`config.mk`:
```
export PLATFORM = asap7
export DESIGN_NAME = sub_share_arbiter_flat
export DESIGN_NICKNAME = d
export VERILOG_FILES = /design/src/rtl/sub_share_pkg.sv /design/src/rtl/sub_share_arbiter_if.sv /design/src/rtl/GenericSubtractor.sv /design/src/rtl/sub_share_arbiter_rr.sv /design/src/rtl/sub_share_arbiter.sv /design/src/flat_wrapper.sv
export SDC_FILE = /design/constraint.sdc
export NUM_CORES = 1
export LEC_CHECK = 0
export BUFFER_PORTS_ARGS = -buffer_cell BUFx2_ASAP7_75t_R
export CELL_PAD_IN_SITES_DETAIL_PLACEMENT = 1
export CELL_PAD_IN_SITES_GLOBAL_PLACEMENT = 1
export CORE_AREA = 2 2 16.1 16.3
export CORNER = TC
export DETAILED_ROUTE_END_ITERATION = 8
export DIE_AREA = 0 0 18.1 18.3
export GPL_TIMING_DRIVEN = 0
export PLACE_DENSITY = 0.81
export SLEW_MARGIN = 40
export SYNTH_ARGS = -nofsm -noshare
export SYNTH_HDL_FRONTEND = slang
export SYNTH_SLANG_ARGS = --single-unit
export TNS_END_PERCENT = 1
```
`constraint.sdc`:
```
# times in ps, capacitances in fF
create_clock -name clk -period 780 [get_ports clk]
set_input_delay 39 -clock clk [delete_from_list [all_inputs] [get_ports clk]]
set_output_delay 39 -clock clk [all_outputs]
set_load 2 [all_outputs]
```
`src/rtl/sub_share_pkg.sv`:
```
// Shared definitions for the subtractor-sharing arbiter: FSM encoding and
// the width helper used to size requester ids.
package sub_share_pkg;

  localparam logic ST_EMPTY = 1'b0;
  localparam logic ST_FULL  = 1'b1;

  // Bits needed to index n items; n is expected to be at least 2.
  function automatic int clog2(input int n);
    int r;
    r = 0;
    while ((1 << r) < n) begin
      r++;
    end
    return r;
  endfunction

endpackage

```
`src/rtl/sub_share_arbiter_if.sv`:
```
// Request/response bundle between the requesters, the shared subtractor and
// its consumer. master = requester/consumer side, slave = arbiter side.
interface sub_share_arbiter_if
  import sub_share_pkg::*;
#(
  parameter int NREQ      = 4,
  parameter int Abitwidth = 21,
  parameter int Bbitwidth = 21,
  parameter int Sbitwidth = 22
);

  localparam int IDW = clog2(NREQ);

  logic [NREQ-1:0]           req_valid;
  logic [NREQ-1:0]           req_ready;
  logic [NREQ*Abitwidth-1:0] req_a;
  logic [NREQ*Bbitwidth-1:0] req_b;
  logic                      rsp_valid;
  logic                      rsp_ready;
  logic [Sbitwidth-1:0]      rsp_diff;
  logic [IDW-1:0]            rsp_id;

  modport master (
    output req_valid, req_a, req_b, rsp_ready,
    input  req_ready, rsp_valid, rsp_diff, rsp_id
  );

  modport slave (
    input  req_valid, req_a, req_b, rsp_ready,
    output req_ready, rsp_valid, rsp_diff, rsp_id
  );

endinterface

```
`src/rtl/GenericSubtractor.sv`:
```
// Combinational A - B with both operands zero-extended; the result wraps
// modulo 2^Sbitwidth, with no saturation and no overflow flag.
module GenericSubtractor #(
  parameter int Abitwidth = 21,
  parameter int Bbitwidth = 21,
  parameter int Sbitwidth = 22
) (
  input  logic [Abitwidth-1:0] A,
  input  logic [Bbitwidth-1:0] B,
  output logic [Sbitwidth-1:0] S
);

  assign S = Sbitwidth'(A) - Sbitwidth'(B);

endmodule

```
`src/rtl/sub_share_arbiter_rr.sv`:
```
// Round-robin picker: grants the first set request at or after ptr_i,
// wrapping NREQ-1 -> 0. Purely combinational; no grant while en_i is low.
module rr_arbiter
  import sub_share_pkg::*;
#(
  parameter  int NREQ = 4,
  localparam int IDW  = clog2(NREQ)
) (
  input  logic [NREQ-1:0] req_i,
  input  logic            en_i,
  input  logic [IDW-1:0]  ptr_i,
  output logic [NREQ-1:0] gnt_o,
  output logic [IDW-1:0]  idx_o,
  output logic            any_o
);

  logic [IDW:0] pos;

  always_comb begin
    gnt_o = '0;
    idx_o = '0;
    any_o = 1'b0;
    pos   = '0;
    for (int k = 0; k < NREQ; k++) begin
      // One extra bit so ptr + k never overflows before the wrap.
      pos = {1'b0, ptr_i} + (IDW+1)'(k);
      if (pos >= (IDW+1)'(NREQ)) begin
        pos = pos - (IDW+1)'(NREQ);
      end
      if (en_i && !any_o && req_i[pos[IDW-1:0]]) begin
        any_o             = 1'b1;
        gnt_o[pos[IDW-1:0]] = 1'b1;
        idx_o             = pos[IDW-1:0];
      end
    end
  end

endmodule

```
`src/rtl/sub_share_arbiter.sv`:
```
// Shares one subtractor among NREQ requesters: round-robin grant, result one cycle
// after transfer; grants only while the output register is empty or draining.
module sub_share_arbiter
  import sub_share_pkg::*;
#(
  parameter int NREQ      = 4,
  parameter int Abitwidth = 21,
  parameter int Bbitwidth = 21,
  parameter int Sbitwidth = 22
) (
  input  logic                  clk,
  input  logic                  rst_n,
  sub_share_arbiter_if.slave    bus
);

  localparam int IDW = clog2(NREQ);

  logic                 state_q, state_d;
  logic [Sbitwidth-1:0] rsp_diff_q, rsp_diff_d;
  logic [IDW-1:0]       rsp_id_q, rsp_id_d;
  logic [IDW-1:0]       ptr_q, ptr_d;

  logic                 accept;
  logic                 arb_en;
  logic                 transfer;
  logic [NREQ-1:0]      gnt;
  logic [IDW-1:0]       gnt_idx;
  logic                 gnt_any;
  logic [Abitwidth-1:0] op_a;
  logic [Bbitwidth-1:0] op_b;
  logic [Sbitwidth-1:0] sub_s;

  // Accept while empty, or while the held result leaves this cycle.
  assign accept = (state_q == ST_EMPTY) | (bus.rsp_ready & (state_q == ST_FULL));
  assign arb_en = accept & rst_n;

  rr_arbiter #(
    .NREQ (NREQ)
  ) u_arb (
    .req_i (bus.req_valid),
    .en_i  (arb_en),
    .ptr_i (ptr_q),
    .gnt_o (gnt),
    .idx_o (gnt_idx),
    .any_o (gnt_any)
  );

  // A grant is only ever issued to a valid requester, so grant == transfer.
  assign transfer = gnt_any;

  assign op_a = bus.req_a[int'(gnt_idx)*Abitwidth +: Abitwidth];
  assign op_b = bus.req_b[int'(gnt_idx)*Bbitwidth +: Bbitwidth];

  GenericSubtractor #(
    .Abitwidth (Abitwidth),
    .Bbitwidth (Bbitwidth),
    .Sbitwidth (Sbitwidth)
  ) u_sub (
    .A (op_a),
    .B (op_b),
    .S (sub_s)
  );

  always_ff @(posedge clk) begin
    if (!rst_n) begin
      state_q <= ST_EMPTY;
    end else begin
      state_q <= state_d;
    end
  end

  always_comb begin
    state_d = state_q;
    case (state_q)
      ST_EMPTY: if (transfer)                    state_d = ST_FULL;
      ST_FULL:  if (!transfer && bus.rsp_ready)  state_d = ST_EMPTY;
      default:                                   state_d = ST_EMPTY;
    endcase
  end

  always_comb begin
    bus.req_ready = gnt;
    rsp_diff_d    = rsp_diff_q;
    rsp_id_d      = rsp_id_q;
    ptr_d         = ptr_q;
    if (transfer) begin
      rsp_diff_d = sub_s;
      rsp_id_d   = gnt_idx;
      ptr_d      = (gnt_idx == IDW'(NREQ-1)) ? '0 : gnt_idx + 1'b1;
    end
  end

  assign bus.rsp_valid = (state_q == ST_FULL);
  assign bus.rsp_diff  = rsp_diff_q;
  assign bus.rsp_id    = rsp_id_q;

  always_ff @(posedge clk) begin
    if (!rst_n) begin
      rsp_diff_q <= '0;
      rsp_id_q   <= '0;
      ptr_q      <= '0;
    end else begin
      rsp_diff_q <= rsp_diff_d;
      rsp_id_q   <= rsp_id_d;
      ptr_q      <= ptr_d;
    end
  end

endmodule

```
`src/flat_wrapper.sv`:
```
// flat-port wrapper written by rule: the top's interface ports become plain ports
module sub_share_arbiter_flat import sub_share_pkg::*;
#(
  parameter int NREQ      = 4,
  parameter int Abitwidth = 21,
  parameter int Bbitwidth = 21,
  parameter int Sbitwidth = 22
)
  (clk, rst_n, bus_req_valid, bus_req_a, bus_req_b, bus_rsp_ready, bus_req_ready, bus_rsp_valid, bus_rsp_diff, bus_rsp_id);
  sub_share_arbiter_if #(.NREQ(NREQ), .Abitwidth(Abitwidth), .Bbitwidth(Bbitwidth), .Sbitwidth(Sbitwidth)) bus_i ();
  input  logic clk;
  input  logic rst_n;
  input wire logic [$bits(bus_i.req_valid)-1:0] bus_req_valid;
  input wire logic [$bits(bus_i.req_a)-1:0] bus_req_a;
  input wire logic [$bits(bus_i.req_b)-1:0] bus_req_b;
  input wire logic [$bits(bus_i.rsp_ready)-1:0] bus_rsp_ready;
  output wire logic [$bits(bus_i.req_ready)-1:0] bus_req_ready;
  output wire logic [$bits(bus_i.rsp_valid)-1:0] bus_rsp_valid;
  output wire logic [$bits(bus_i.rsp_diff)-1:0] bus_rsp_diff;
  output wire logic [$bits(bus_i.rsp_id)-1:0] bus_rsp_id;
  assign bus_i.req_valid = bus_req_valid;
  assign bus_i.req_a = bus_req_a;
  assign bus_i.req_b = bus_req_b;
  assign bus_i.rsp_ready = bus_rsp_ready;
  assign bus_req_ready = bus_i.req_ready;
  assign bus_rsp_valid = bus_i.rsp_valid;
  assign bus_rsp_diff = bus_i.rsp_diff;
  assign bus_rsp_id = bus_i.rsp_id;
  sub_share_arbiter #(.NREQ(NREQ), .Abitwidth(Abitwidth), .Bbitwidth(Bbitwidth), .Sbitwidth(Sbitwidth)) u_core (.clk(clk), .rst_n(rst_n), .bus(bus_i));
endmodule
```
==> results.md, run 1 <==
- The starting density of the core is 0.3957.
- The number of global-route vias before repair is 7057.
- In the final design database the tool counted 1055 nets.
- The number of nets in the synthesized netlist is 848.
- For this run, design rule violations remaining after detail routing come to 0.
- The total wirelength of the detailed-routed design is 2.775 mm.
- The length of the first detailed-routing pass in iterations is 2.
- The endpoint arrival time on the critical path is 669 ps.
- Of the total synthesized cell area, the portion taken by full adders, half adders and majority gates is 0.03121.
- After synthesis, the share of flip-flops with an asynchronous set or reset is 0.
- The die width is 18.10 µm.
- After clock tree synthesis, the setup repair step added 0 buffers.
- After clock tree synthesis, the clock-pin slew on the worst setup and hold paths is 30 ps.
- Setup repair after global routing left no endpoint under its margin.
- Setup violations remaining at the end of the flow were counted as 0.
- In this run the worst setup path begins at u_core.ptr_q[0].
- The dominant cell type by area after synthesis is DFFHQNx1_ASAP7_75t_R.
- From synthesis to final layout, the design area changed by 23.72%.
- Sorting the synthesized cells by area gives the leading types as DFFHQNx1_ASAP7_75t_R 10%, AND3x1_ASAP7_75t_R 9.5%, AOI221x1_ASAP7_75t_R 6.5%.
- Of the total synthesized cell area, the portion taken by AND, OR, NAND and NOR gates is 0.2987.
- In this run the vertical extent of the chip is 18.30 µm.
- The average detailed-routed wire length per instance is 2.826 µm.
- The slack of the worst reg-to-reg path is 154 ps.
- Of the total synthesized cell area, the portion taken by XOR and XNOR cells is 0.08224.
- In this run, post-CTS hold repair placed 0 buffers.
- For this design, the sink count on the clock tree is 27.
- The wire length on M3 is 1.214 mm.
- Static timing analysis puts the maximum clock frequency at 1599 MHz.
- The count of buffers inserted at the top-level ports is 202.
- The shortest clock period the worst path allows after layout is 625.6 ps.
- The startpoint identified for the worst register-to-register timing path is u_core.ptr_q[0].
- The fraction of layout instances using a drive strength above 1 is 0.5114.
- The largest clock skew in the final design is 3.040 ps.
- The number of different library cells used by synthesis comes to 42.
- After clock tree synthesis, the repair step resized 0 gates.
- The congestion estimate from routability-driven global placement came to 0.5860.
- The count of antenna diodes in the layout is 0.
- The measured slew at the worst slew-check pin is 75.68 ps.
- The dominant combinational cell family by area after synthesis is compound AO/OA/AOI/OAI gates.
- The detailed router put a total of 991 µm of wire on M2.
- The synthesized netlist occupies a cell area of 78.00 µm².
- The number of top-level design ports is 204.
- The routed layout has 7619 vias.
- For this block, the initial DRC count from the detailed router was 122.
- The count of nets left with antenna violations once routing finished came out at 0.
- The detailed-route vias per instance is 7.759.
- The region available for standard cell placement spans 197.1 µm².
- CTS built an H-tree with a depth of 1.
- The first global-routing pass estimated 4.105 mm of wire.
- Global routing finished with a remaining overflow of 0.
- The number of maximum-capacitance violations is 0.
- The clock tree from TritonCTS is done.
- The wire-length estimate of the detail-placed layout is 2.433 mm.
- Clock tree synthesis selected as its root buffer the cell BUFx4_ASAP7_75t_R.
- The area of the die is 331.2 µm².
- The number of pins with negative max-slew slack in the final report is 0.
- In the post-synthesis netlist, the cell with the most instances is AND3x1_ASAP7_75t_R.
- The worst register-to-register path has a depth of 15.
- The critical path ends at u_core.bus.rsp_diff[16].
- Along the worst path, the maximum fanout reaches 10.
- The number of clock buffers inserted by TritonCTS is 3.
- Clock latency on the worst-skew pair, taken at its later pin, is 56 ps.
- The synthesized area divided by synthesized cell count is 0.1161 µm².
- Counting instances in the post-synthesis netlist gives the leading cell types as 85 x AND3x1_ASAP7_75t_R, 41 x INVx1_ASAP7_75t_R, 37 x BUFx2_ASAP7_75t_R, 37 x NAND2x1_ASAP7_75t_R, 36 x OA21x2_ASAP7_75t_R.
- The number of hold violations in the final report is 0.
- The most used flip-flop cell after synthesis is DFFHQNx1_ASAP7_75t_R.
- The kind of end point of the critical path is a flop.
- The part of the Yosys area used for sequential elements is 0.1009.
- The total length of routed M4 wires is 419 µm.
- STA puts the critical path data required time at 823 ps.
- The kind of launch point of the worst setup path is a flop.
- The count of standard-cell rows is 52.
- Entering global routing, the biggest net connects 17 pins.
- The register bit total from synthesis is 27.
- The number of buffers on the longest clock path is 2.
- The Yosys warning count is 1.
- After routing, the total negative slack on setup checks comes to 0 ps.
- Of the available clock period, the critical path in the final layout requires 0.8020.
- The number of cells produced by synthesis is 672.
- The compound-cell area share of the yosys netlist is 0.4047.
- The type of the most critical hold path is in -> reg.
- In the global route stage, overall resource usage came out at 0.09688.
- The setup path with the least slack is of type reg -> reg.
- The worst pin sits at a relative slew slack of 0.7635.
- The destination of the worst register-to-register timing path is u_core.bus.rsp_diff[16].
- The run finished with clean final reports.
- The share of synthesized area in the top cell type comes to 0.1009.
==> area by class of cell <==
type | instances | area, µm²
Fill cell | 1475 | 100.6
Inverter | 42 | 1.852
Tap cell | 104 | 3.033
Sequential cell | 27 | 7.873
Timing Repair Buffer | 202 | 14.73
Buffer | 55 | 4.564
Clock buffer | 4 | 0.7436
Multi-Input combinational cell | 548 | 63.71
==> how the worst min path moves through the flow <==
stage | start | to | cells past startpoint
2_1_floorplan | bus_rsp_ready | u_core.bus.rsp_valid | 2
3_3_place_gp | u_core.bus.rsp_diff[10] | u_core.bus.rsp_diff[10] | 2
3_5_place_dp | rst_n | u_core.bus.rsp_diff[10] | 3
4_1_cts | rst_n | u_core.bus.rsp_diff[10] | 3
5_1_grt | rst_n | u_core.bus.rsp_diff[10] | 3
6_report | rst_n | u_core.bus.rsp_diff[10] | 3
==> metrics by stage <==
stage | util | cells | worst slack (ps) | hold WS, ps | instance area (µm²)
2_1_floorplan | - | 672 | 211.3 | 57.57 | 78.00
3_3_place_gp | 0.4858 | 978 | 161.0 | 71.01 | 95.76
3_5_place_dp | 0.4858 | 978 | 162.2 | 71.74 | 95.76
4_1_cts | 0.4896 | 982 | 157.6 | 6.685 | 96.51
5_1_grt | 0.4896 | 982 | 129.5 | 6.811 | 96.51
6_report | 0.4896 | 982 | 154.4 | 6.389 | 96.51
==> worst max-delay path, stage by stage (launching register included) <==
cell and delay, ps:
DFFHQNx1_ASAP7_75t_R 75, INVx2_ASAP7_75t_R 28, OA211x2_ASAP7_75t_R 53, AO21x1_ASAP7_75t_R 34, AND5x1_ASAP7_75t_R 31, OAI21x1_ASAP7_75t_R 37, BUFx3_ASAP7_75t_R 39, AND4x1_ASAP7_75t_R 37
AOI221x1_ASAP7_75t_R 34, FAx1_ASAP7_75t_R 45, MAJx2_ASAP7_75t_R 40, AO21x1_ASAP7_75t_R 23, AOI211x1_ASAP7_75t_R 27, OA222x2_ASAP7_75t_R 46, OR4x1_ASAP7_75t_R 43, NAND3x1_ASAP7_75t_R 17
==> state kept, by name (all words and copies together) (netlist names) <==
register / count
u_core.ptr_q: 2
u_core.bus.rsp_id: 2
u_core.bus.rsp_diff: 22
u_core.bus.rsp_valid: 1
==> layer usage <==
metal  up-vias  share of wire  global-route usage
M7           -              0                   0
M6           0              0                   0
M5           0          0.054             0.03279
M4         107           0.15             0.06305
M3         520           0.44              0.1792
M2        4068           0.36              0.2016
M1        2924              -                   -
==> cell families (layout without fill, tap and decap cells) <==
| group | Yosys count | in the layout |
|---|---|---|
| and+or+nand+nor | 254 | 254 |
| adders and majority gates | 18 | 18 |
| AOI/OAI and AO/OA | 236 | 236 |
| xor gates and xnor gates | 40 | 40 |
| buffers and inverters | 97 | 303 |
| DFF | 27 | 27 |
==> layout by cell type, fill, tap and decap left out, drive strengths merged, types with 4 or more instances in the layout <==
cell type,count
BUF,261
AND3,85
INV,42
NAND2,38
OA21,36
AO21,33
OAI21,30
AND2,29
DFFHQN,27
OA211,26
NOR2,25
AOI21,25
AOI221,25
OR3,25
XNOR2,22
AO221,21
OR4,19
XOR2,18
MAJ,17
OR2,16
AOI211,9
AND4,9
OA31,8
AOI22,5
AO31,5
AO32,4
NOR3,4
Power of run 1 is not shown: default switching activity piles up to over one toggle a cycle in this logic, so the estimate is an artifact.
==> run 2, diff against run 1 <==
--- a/config.mk
+++ b/config.mk
@@ -8,12 +8,12 @@
 export BUFFER_PORTS_ARGS = -buffer_cell BUFx2_ASAP7_75t_R
 export CELL_PAD_IN_SITES_DETAIL_PLACEMENT = 1
 export CELL_PAD_IN_SITES_GLOBAL_PLACEMENT = 1
-export CORE_AREA = 2 2 16.1 16.3
+export CORE_AREA = 2 2 16.9 17.1
 export CORNER = TC
 export DETAILED_ROUTE_END_ITERATION = 8
-export DIE_AREA = 0 0 18.1 18.3
+export DIE_AREA = 0 0 18.9 19.1
 export GPL_TIMING_DRIVEN = 0
-export PLACE_DENSITY = 0.81
+export PLACE_DENSITY = 0.77
 export SLEW_MARGIN = 40
 export SYNTH_ARGS = -nofsm -noshare
 export SYNTH_HDL_FRONTEND = slang
==> constraint.sdc (replaced) <==
# times in ps, capacitances in fF
create_clock -name clk -period 530 [get_ports clk]
set_input_delay 26.5 -clock clk [delete_from_list [all_inputs] [get_ports clk]]
set_output_delay 26.5 -clock clk [all_outputs]
set_load 2 [all_outputs]
==> run 2 against run 1 <==
  * The run now ends with negative setup slack unresolved
  * Via count is essentially flat
  * Wire length up 1.9%
  * Worst setup slack worse by 230 ps
  * Sequential share of layout area is 0.29 points lower
  * First-iteration DRC count grew 37%
  * Non-clock buffer count grew 25
  * Global-route usage shrank 0.65 points
  * Critical path type unchanged
  * Critical endpoint is now u_core.bus.rsp_diff[20]
  * Highest routed layer unchanged
==> results.md, run 2 (synthesis results as in run 1) <==
- The number of placed instances, taps included is 984 (+0.61%).
- The cell depth of the worst min-delay path is 4 (+1).
- The M4 global-route usage was 0.06201 (-0.001036).
- The pin count of the biggest net entering global routing is 17 (unchanged).
- The count of standard-cell rows was 55 (+5.8%).
- The detailed-route vias per instance is 7.528 (-3.0%).
- The residual overflow from global routing is 0 (unchanged).
- The number of top-level design ports came to 204 (unchanged).
- The count of buffers inserted at the top-level ports came to 202 (unchanged).
- The measured slew at the worst slew-check pin is 81.22 ps (+5.541 ps).
- The worst setup path is captured at a flop.
- The total of fill cells in the finished design was 1590 (+7.8%).
- The area of the die is 361.0 µm² (+9.0%).
- The critical path class is reg -> reg.
- The shortest clock period the worst path allows after layout is 606.6 ps (-18.97 ps).
- The final-stage net count was 1080 (+2.4%).
- The library cells used most frequently in the layout, excluding fill and tap cells, are 231 x BUFx2_ASAP7_75t_R, 85 x AND3x1_ASAP7_75t_R, 41 x INVx1_ASAP7_75t_R.
- The placer's final routability congestion estimate came to 0.5785 (-1.3%).
- The slack of the worst reg-to-reg path came to -77 ps (-231 ps).
- The startpoint of the worst hold path is rst_n.
- The run finished, with violations left.
- The layer carrying the most global-route usage is M2.
- The total routing resource utilization after global routing was 0.09038 (-0.006504).
- The number of hold violations in the final report came to 0 (unchanged).
- The type of the most critical hold path is in -> reg.
- Walking the worst path, the cells encountered are BUFx6f, BUFx12f, OA211x2, OA222x2, AOI22x1, BUFx6f, BUFx2, AND3x1, AOI221x1, AO21x2, XOR2x2, AND4x2, NAND3x1, OA211x2, XOR2x2, AO21x1.
- The tree is rooted in a BUFx4_ASAP7_75t_R.
- The final setup violation count is 19 (+19).
- The detailed router's first-iteration violation count is 167 (+37%).
- The flip-flop count of the largest register after layout was 22 (unchanged).
- The number of maximum-capacitance violations is 0 (unchanged).
- The average detailed-routed wire length per instance is 2.793 µm (-1.2%).
- The standard cell with the maximum stage delay on the critical path is DFFHQNx1_ASAP7_75t_R.
- The starting density of the core is 0.3550 (-0.04070).
- The length of the first detailed-routing pass in iterations is 4 (+2).
- The endpoint arrival time on the critical path is 652 ps (-17 ps).
- The insertion delay of the later-clocked pin in the worst-skew pair is 57 ps (about the same).
- The number of global-route vias before repair came to 7298 (+3.4%).
- The count of antenna diodes in the layout is 0 (unchanged).
- The checks that failed: negative setup slack.
- The number of pins with negative max-slew slack in the final report is 0 (unchanged).
- The M3 capacity usage during global routing came to 0.1655 (-0.01370).
- The first-pass GRT wire length is 4.175 mm (+1.7%).
- The die width is 18.90 µm (+4.4%).
- The die extent in y is 19.10 µm (+4.4%).
- The post-route antenna net violation count is 0 (unchanged).
- Relative to the synthesized area, the layout overhead comes to 28.28%.
- The share of the clock period used by the worst path is 1.145 (+0.3425).
- The maximum frequency from static timing analysis is 1649 MHz (+3.1%).
- The destination of the worst register-to-register timing path is u_core.bus.rsp_diff[20].
- The peak fanout along the critical path was 10 (unchanged).
- The M2 demand-to-capacity share in global routing came to 0.1806 (-0.02101).
- The fraction of layout instances using a drive strength above 1 is 0.5316 (+0.02017).
- The final HPWL from detailed placement is 2.480 mm (+1.9%).
- The number of clock buffers inserted by TritonCTS is 3 (unchanged).
- The biggest cell delay along the critical path came to 67 ps (-8 ps).
- The post-route worst setup slack is -76.60 ps (-231.0 ps).
- The floorplan core area is 219.7 µm² (+11%).
- The total number of vias is 7626 (+0.092%).
- The clock sink total is 27 (unchanged).
- TritonCTS built the clock tree.
- The count of cells along the worst register-to-register path is 16 (+1).
- The kind of launch point of the worst setup path is a flop.
- The number of buffers on the longest clock path came to 2 (unchanged).
- The clock-pin slew on the worst setup and hold paths is 31 ps (about the same).
- The largest clock skew in the final design is 3.995 ps (+0.9549 ps).
- Setup repair after global routing could not meet its margin everywhere.
- The end of the worst hold path is u_core.bus.rsp_diff[10].
- The headroom to the max-slew limit came to 0.7462 (-0.01732).
- The critical path required time came to 575 ps (-248 ps).
- The total DRC errors in the routed layout is 0 (unchanged).
- In this run the critical register-to-register path is launched from u_core.ptr_q[0].
- The total wirelength of the detailed-routed design was 2.829 mm (+1.9%).
- The number of levels the H-tree was split into came to 1 (unchanged).
- The number of standard cells in the layout, taps in and fillers out is 1013 (+3.2%).
- The most common cell after layout, fill and taps aside is BUFx2_ASAP7_75t_R.
[run 2: cell count changes in the layout (fill, tap and decap cells not counted)]
cell	before	now
NAND2x2_ASAP7_75t_R	1	3
BUFx4f_ASAP7_75t_R	2	7
BUFx12f_ASAP7_75t_R	0	2
BUFx6f_ASAP7_75t_R	4	11
BUFx3_ASAP7_75t_R	12	31
AND4x1_ASAP7_75t_R	9	8
AND4x2_ASAP7_75t_R	0	1
AO21x2_ASAP7_75t_R	0	3
NAND2x1_ASAP7_75t_R	37	35
BUFx2_ASAP7_75t_R	239	231
AO21x1_ASAP7_75t_R	33	30
[run 2: critical path, delay by kind of cell, from the launching register on]
kind | cells | cell delay (ps)
AOI/OAI and AO/OA | 7 | 230
buffers and inverters | 4 | 121
and+or+nand+nor | 3 | 88
xor gates and xnor gates | 2 | 79
DFF | 1 | 67
[run 2: worst max-delay path by stage]
| stage | cells past startpoint | to | from | slack, ps |
|---|---|---|---|---|
| 6_report | 16 | u_core.bus.rsp_diff[20] | u_core.ptr_q[0] | -77 |
| 3_5_place_dp | 15 | u_core.bus.rsp_diff[16] | u_core.ptr_q[0] | -100 |
| 3_3_place_gp | 15 | u_core.bus.rsp_diff[16] | u_core.ptr_q[0] | -103 |
| 4_1_cts | 16 | u_core.bus.rsp_diff[16] | u_core.ptr_q[0] | -71 |
| 5_1_grt | 18 | u_core.bus.rsp_diff[16] | u_core.ptr_q[0] | -94 |
| 2_1_floorplan | 15 | u_core.bus.rsp_diff[14] | u_core.ptr_q[0] | -37 |
[run 2: timing repair]
action / CTS / global route
setup buffers: 16 / 6
setup endpoints to repair: 19 / 20
hold endpoints to repair: 3 / 0
cloned: 1 / 0
hold buffers: 2 / 0
pin swaps: 19 / 13
gates resized for setup: 28 / 8
[run 2: per-layer routing]
metal / share of wire / wire length (µm)
M7: 0 / 0
M6: 0 / 0
M5: 0.067 / 190
M4: 0.15 / 433
M3: 0.43 / 1205
M2: 0.35 / 999
[run 2: through the flow]
step	hold WS [ps]	setup slack [ps]	area (µm²)	TNS, ps	utilization
floorplan	45.07	-36.84	78.06	-237.0	-
global placement	59.37	-103.1	95.99	-1238	0.4369
detailed placement	59.35	-99.73	95.99	-1208	0.4369
CTS	13.84	-71.26	99.06	-996.3	0.4508
global route	14.31	-93.94	100.1	-1439	0.4554
finish	12.36	-76.60	100.1	-1112	0.4554
[run 2: cell type report]
cell class / count / area, µm² / share of cell area
clock buffer: 4 / 0.7436 / 0.007431
inverter: 42 / 1.852 / 0.01850
multi-input combinational: 548 / 63.89 / 0.6385
timing repair buffer: 227 / 16.93 / 0.1692
buffer: 55 / 5.570 / 0.05566
tap: 110 / 3.208 / 0.03206
sequential: 27 / 7.873 / 0.07868
Power of run 2 is left out for the same reason.
==> run 3, diff against run 2 <==
--- a/config.mk
+++ b/config.mk
@@ -8,14 +8,16 @@
 export BUFFER_PORTS_ARGS = -buffer_cell BUFx2_ASAP7_75t_R
 export CELL_PAD_IN_SITES_DETAIL_PLACEMENT = 1
 export CELL_PAD_IN_SITES_GLOBAL_PLACEMENT = 1
-export CORE_AREA = 2 2 16.9 17.1
+export CORE_AREA = 2 2 16.6 16.8
 export CORNER = TC
 export DETAILED_ROUTE_END_ITERATION = 8
-export DIE_AREA = 0 0 18.9 19.1
+export DIE_AREA = 0 0 18.6 18.8
 export GPL_TIMING_DRIVEN = 0
 export PLACE_DENSITY = 0.77
 export SLEW_MARGIN = 40
 export SYNTH_ARGS = -nofsm -noshare
 export SYNTH_HDL_FRONTEND = slang
+export SYNTH_HIERARCHICAL = 1
+export SYNTH_MINIMUM_KEEP_SIZE = 0
 export SYNTH_SLANG_ARGS = --single-unit
 export TNS_END_PERCENT = 1
==> run 3 against run 2 <==
  * The run still ends with negative setup slack unresolved
  * Area after synthesis shrank 6.9%
  * Via count shrank 12%
  * Largest cell class unchanged
  * Synthesized cell count grew 5.1%
  * Sequential cell count is the same
  * Critical path depth grew 10
==> results.md, run 3 <==
- The final setup violation count is 21 (+2).
- Setup repair after global routing could not meet its margin everywhere.
- The placement-stage worst setup slack is -228.7 ps (-128.9 ps).
- The measured slew at the worst slew-check pin is 56.33 ps (-24.89 ps).
- The M4 global-route usage is 0.06581 (+0.003798).
- The power density over the cells is 10360 mW/mm².
- The flip-flop count of the largest register after layout is 22 (unchanged).
- The endpoint arrival time on the critical path is 740 ps (+88 ps).
- The slack of the worst reg-to-reg path is -162 ps (-85 ps).
- The total power is 0.9869 mW.
- The die width is 18.60 µm (-1.6%).
- The number of hold violations in the final report came to 0 (unchanged).
- The length of the first detailed-routing pass in iterations was 6 (+2).
- The headroom to the max-slew limit came to 0.8240 (+0.07778).
- The worst setup path is of the reg -> reg kind.
- The share of the synthesized area in the top cell type is 0.1895 (+0.08855).
- The critical path required time is 578 ps (+3 ps).
- The pin count of the biggest net entering global routing is 17 (unchanged).
- The number of placed instances, taps included is 1017 (+3.4%).
- The final HPWL from detailed placement was 2.042 mm (-18%).
- The shortest clock period the worst path allows after layout was 691.6 ps (+84.96 ps).
- The layer carrying the most global-route usage is M2.
- The die extent in y was 18.80 µm (-1.6%).
- The number of pins with negative max-slew slack in the final report is 0 (unchanged).
- The total wirelength of the detailed-routed design is 2.298 mm (-19%).
- The count of cells along the worst register-to-register path is 26 (+10).
- For this design the static power due to leakage is 79.12 nW.
- The cell depth of the worst min-delay path is 4 (unchanged).
- The total DRC errors in the routed layout is 0 (unchanged).
- The detailed-route vias per instance was 6.435 (-15%).
- The part of the Yosys area used for sequential elements came to 0.1084 (+0.007456).
- The library cells used most frequently in the layout, excluding fill and tap cells, are 218 x BUFx2_ASAP7_75t_R, 148 x INVx1_ASAP7_75t_R, 118 x OA211x2_ASAP7_75t_R.
- The number of top-level design ports is 204 (unchanged).
- The register bit total from synthesis was 27 (unchanged).
- The M2 demand-to-capacity share in global routing is 0.1458 (-0.03475).
- The final-stage net count is 1114 (+3.1%).
- The number of global-route vias before repair is 6666 (-8.7%).
- The placed instance area is 90.70 µm² (-5.5%).
- The M3 capacity usage during global routing was 0.1455 (-0.01993).
- The largest clock skew in the final design is 4.146 ps (+0.1509 ps).
- The number of maximum-capacitance violations was 0 (unchanged).
- The number of buffers on the longest clock path was 2 (unchanged).
- The worst supply voltage drop on vdd is 2.325 mV.
- The post-route antenna net violation count is 0 (unchanged).
- The number of nets in the synthesized netlist was 882 (+4.0%).
- The post-route standard cell area excluding fillers is 95.29 µm² (-4.8%).
- The peak fanout along the critical path is 10 (unchanged).
- The maximum frequency from static timing analysis is 1446 MHz (-12%).
- The checks that failed: negative setup slack.
- The synthesized area divided by synthesized cell count is 0.1029 µm² (-11%).
- The share of the clock period used by the worst path is 1.305 (+0.1603).
- The type of the most critical hold path is in -> reg.
- The floorplan core area is 211.8 µm² (-3.6%).
- The count of standard-cell rows is 54 (-1.8%).
- The fraction of registers with async set or reset after synthesis was 0 (unchanged).
- OA211x2_ASAP7_75t_R takes more of the synthesized area than any other cell.
- The residual overflow from global routing came to 0 (unchanged).
- The average detailed-routed wire length per instance was 2.199 µm (-21%).
- The insertion delay of the later-clocked pin in the worst-skew pair is 56 ps (about the same).
- The number of standard cells in the layout, taps in and fillers out is 1045 (+3.2%).
- In the synthesized netlist, the cells that appear most often are 160 x INVx1_ASAP7_75t_R, 120 x NAND2x1_ASAP7_75t_R, 118 x OA211x2_ASAP7_75t_R.
- Yosys attributes the largest share of cell area to OA211x2_ASAP7_75t_R 19%, NAND2x1_ASAP7_75t_R 14%, DFFHQNx1_ASAP7_75t_R 11%.
- The worst setup path is launched from a flop.
- The starting density of the core was 0.3430 (-0.01204).
- The count of buffers inserted at the top-level ports is 203 (+0.50%).
- The post-route worst setup slack is -161.6 ps (-84.96 ps).
- The placer's final routability congestion estimate is 0.5839 (+0.93%).
- TritonCTS built the clock tree.
- The area added between synthesis and finish is 31.19%.
- The fraction of layout instances using a drive strength above 1 is 0.5859 (+0.05435).
- The total routing resource utilization after global routing is 0.07813 (-0.01224).
- The fraction of the core area covered by cells at the end of the flow is 0.4500 (-0.005456).
- The cell area after technology mapping came to 72.64 µm² (-6.9%).
- The clock sink total is 27 (unchanged).
- The worst setup path is captured at a flop.
- The Yosys warning count is 35 (+34).
- By instance count, the cell type seen most on the critical path is OA211x2_ASAP7_75t_R.
- The most used standard cell by instance count after synthesis is INVx1_ASAP7_75t_R.
- The number of distinct library cells after synthesis is 42 (unchanged).
- The detailed router's first-iteration violation count is 144 (-14%).
- The area of the die is 349.7 µm² (-3.1%).
- The count of antenna diodes in the layout was 0 (unchanged).
- The number of levels the H-tree was split into came to 1 (unchanged).
- The clock-pin slew on the worst setup and hold paths is 30 ps (about the same).
- For this run, the leading register cell type out of synthesis is DFFHQNx1_ASAP7_75t_R.
- The number of cells produced by synthesis is 706 (+5.1%).
- The total number of vias came to 6725 (-12%).
- The tree is rooted in a BUFx4_ASAP7_75t_R.
- The flow ran to the end, but the final reports show violations.
- The number of clock buffers inserted by TritonCTS is 3 (unchanged).
- On the critical path, the stage with the largest delay is an instance of DFFHQNx1_ASAP7_75t_R.
- The first-pass GRT wire length is 3.475 mm (-17%).
- The biggest cell delay along the critical path is 57 ps (-10 ps).
- Leaving out fill and tap cells, the most frequent cell in the layout is BUFx2_ASAP7_75t_R.
## run 3: cell count changes after synthesis, sizes merged, moves of 16 or more
cell / delta
OA21: -21
NAND2: +82
OR3: -20
OR4: -16
INV: +121
AOI21: -19
AND3: -72
NOR2: +21
AOI221: -24
OAI21: -27
OA211: +92
## run 3: logic make-up after synthesis
family / count (synthesis) / share of synthesized area
AO/OA/AOI/OAI: 193 / 0.3214
adder cells (fa/ha/maj): 17 / 0.03171
flip-flops: 27 / 0.1084
XOR/XNOR: 39 / 0.08671
AND/OR/NAND/NOR: 226 / 0.2933
buffers and inverters: 204 / 0.1586
## run 3: final cells by class
type | count | area (µm²)
Multi-Input combinational cell | 475 | 53.87
Buffer | 41 | 4.957
Fill cell | 1601 | 116.5
Timing Repair Buffer | 227 | 17.22
Inverter | 163 | 7.480
Tap cell | 108 | 3.149
Sequential cell | 27 | 7.873
Clock buffer | 4 | 0.7436
## run 3: final timing paths
check	startpoint	end
max	u_core/ptr_q[1]	u_core/bus.rsp_diff[18]
min	bus_rsp_ready	u_core/bus.rsp_valid
max reg2reg	u_core/ptr_q[1]	u_core/bus.rsp_diff[18]
min reg2reg	u_core/bus.rsp_diff[19]	u_core/bus.rsp_diff[19]
## run 3: worst max-delay path: cells and delay by family, from the launching register on
family                     cells  cell delay [ps]
xor gates and xnor gates       1               35
buffers and inverters          9              147
AOI/OAI and AO/OA              8              249
adders and majority gates      2               60
DFF                            1               57
and+or+nand+nor                6              125
## run 3: through the flow
step	hold WS (ps)	setup TNS, ps
floorplan	42.91	-1987
global placement	61.56	-3633
detailed placement	62.83	-3632
CTS	12.91	-2402
global route	13.18	-2909
finish	13.51	-2432
## run 3: per-layer routing
layer | wire [µm] | up-vias
M5 | 154 | 0
M6 | 0 | 0
M3 | 968 | 398
M7 | 0 | -
M1 | - | 2774
M4 | 404 | 114
M2 | 770 | 3439
## run 3: what timing repair did
action	4_1_cts	5_1_grt
hold buffers	1	0
cloned	4	0
resized for setup	41	2
pin swaps	40	10
endpoints found under the setup margin	21	21
endpoints found under the hold margin	1	0
setup buffers	19	0
## run 3: power by group
| group | switching (mW) | leakage (nW) | internal, mW |
|---|---|---|---|
| clock network | 0.0191 | 1.07 | 0.0291 |
| registers | 0.00420 | 6.13 | 0.0864 |
| logic | 0.401 | 71.9 | 0.447 |
| total | 0.424 | 79.1 | 0.563 |
No activity file was read; power rests on OpenSTA's default activity.
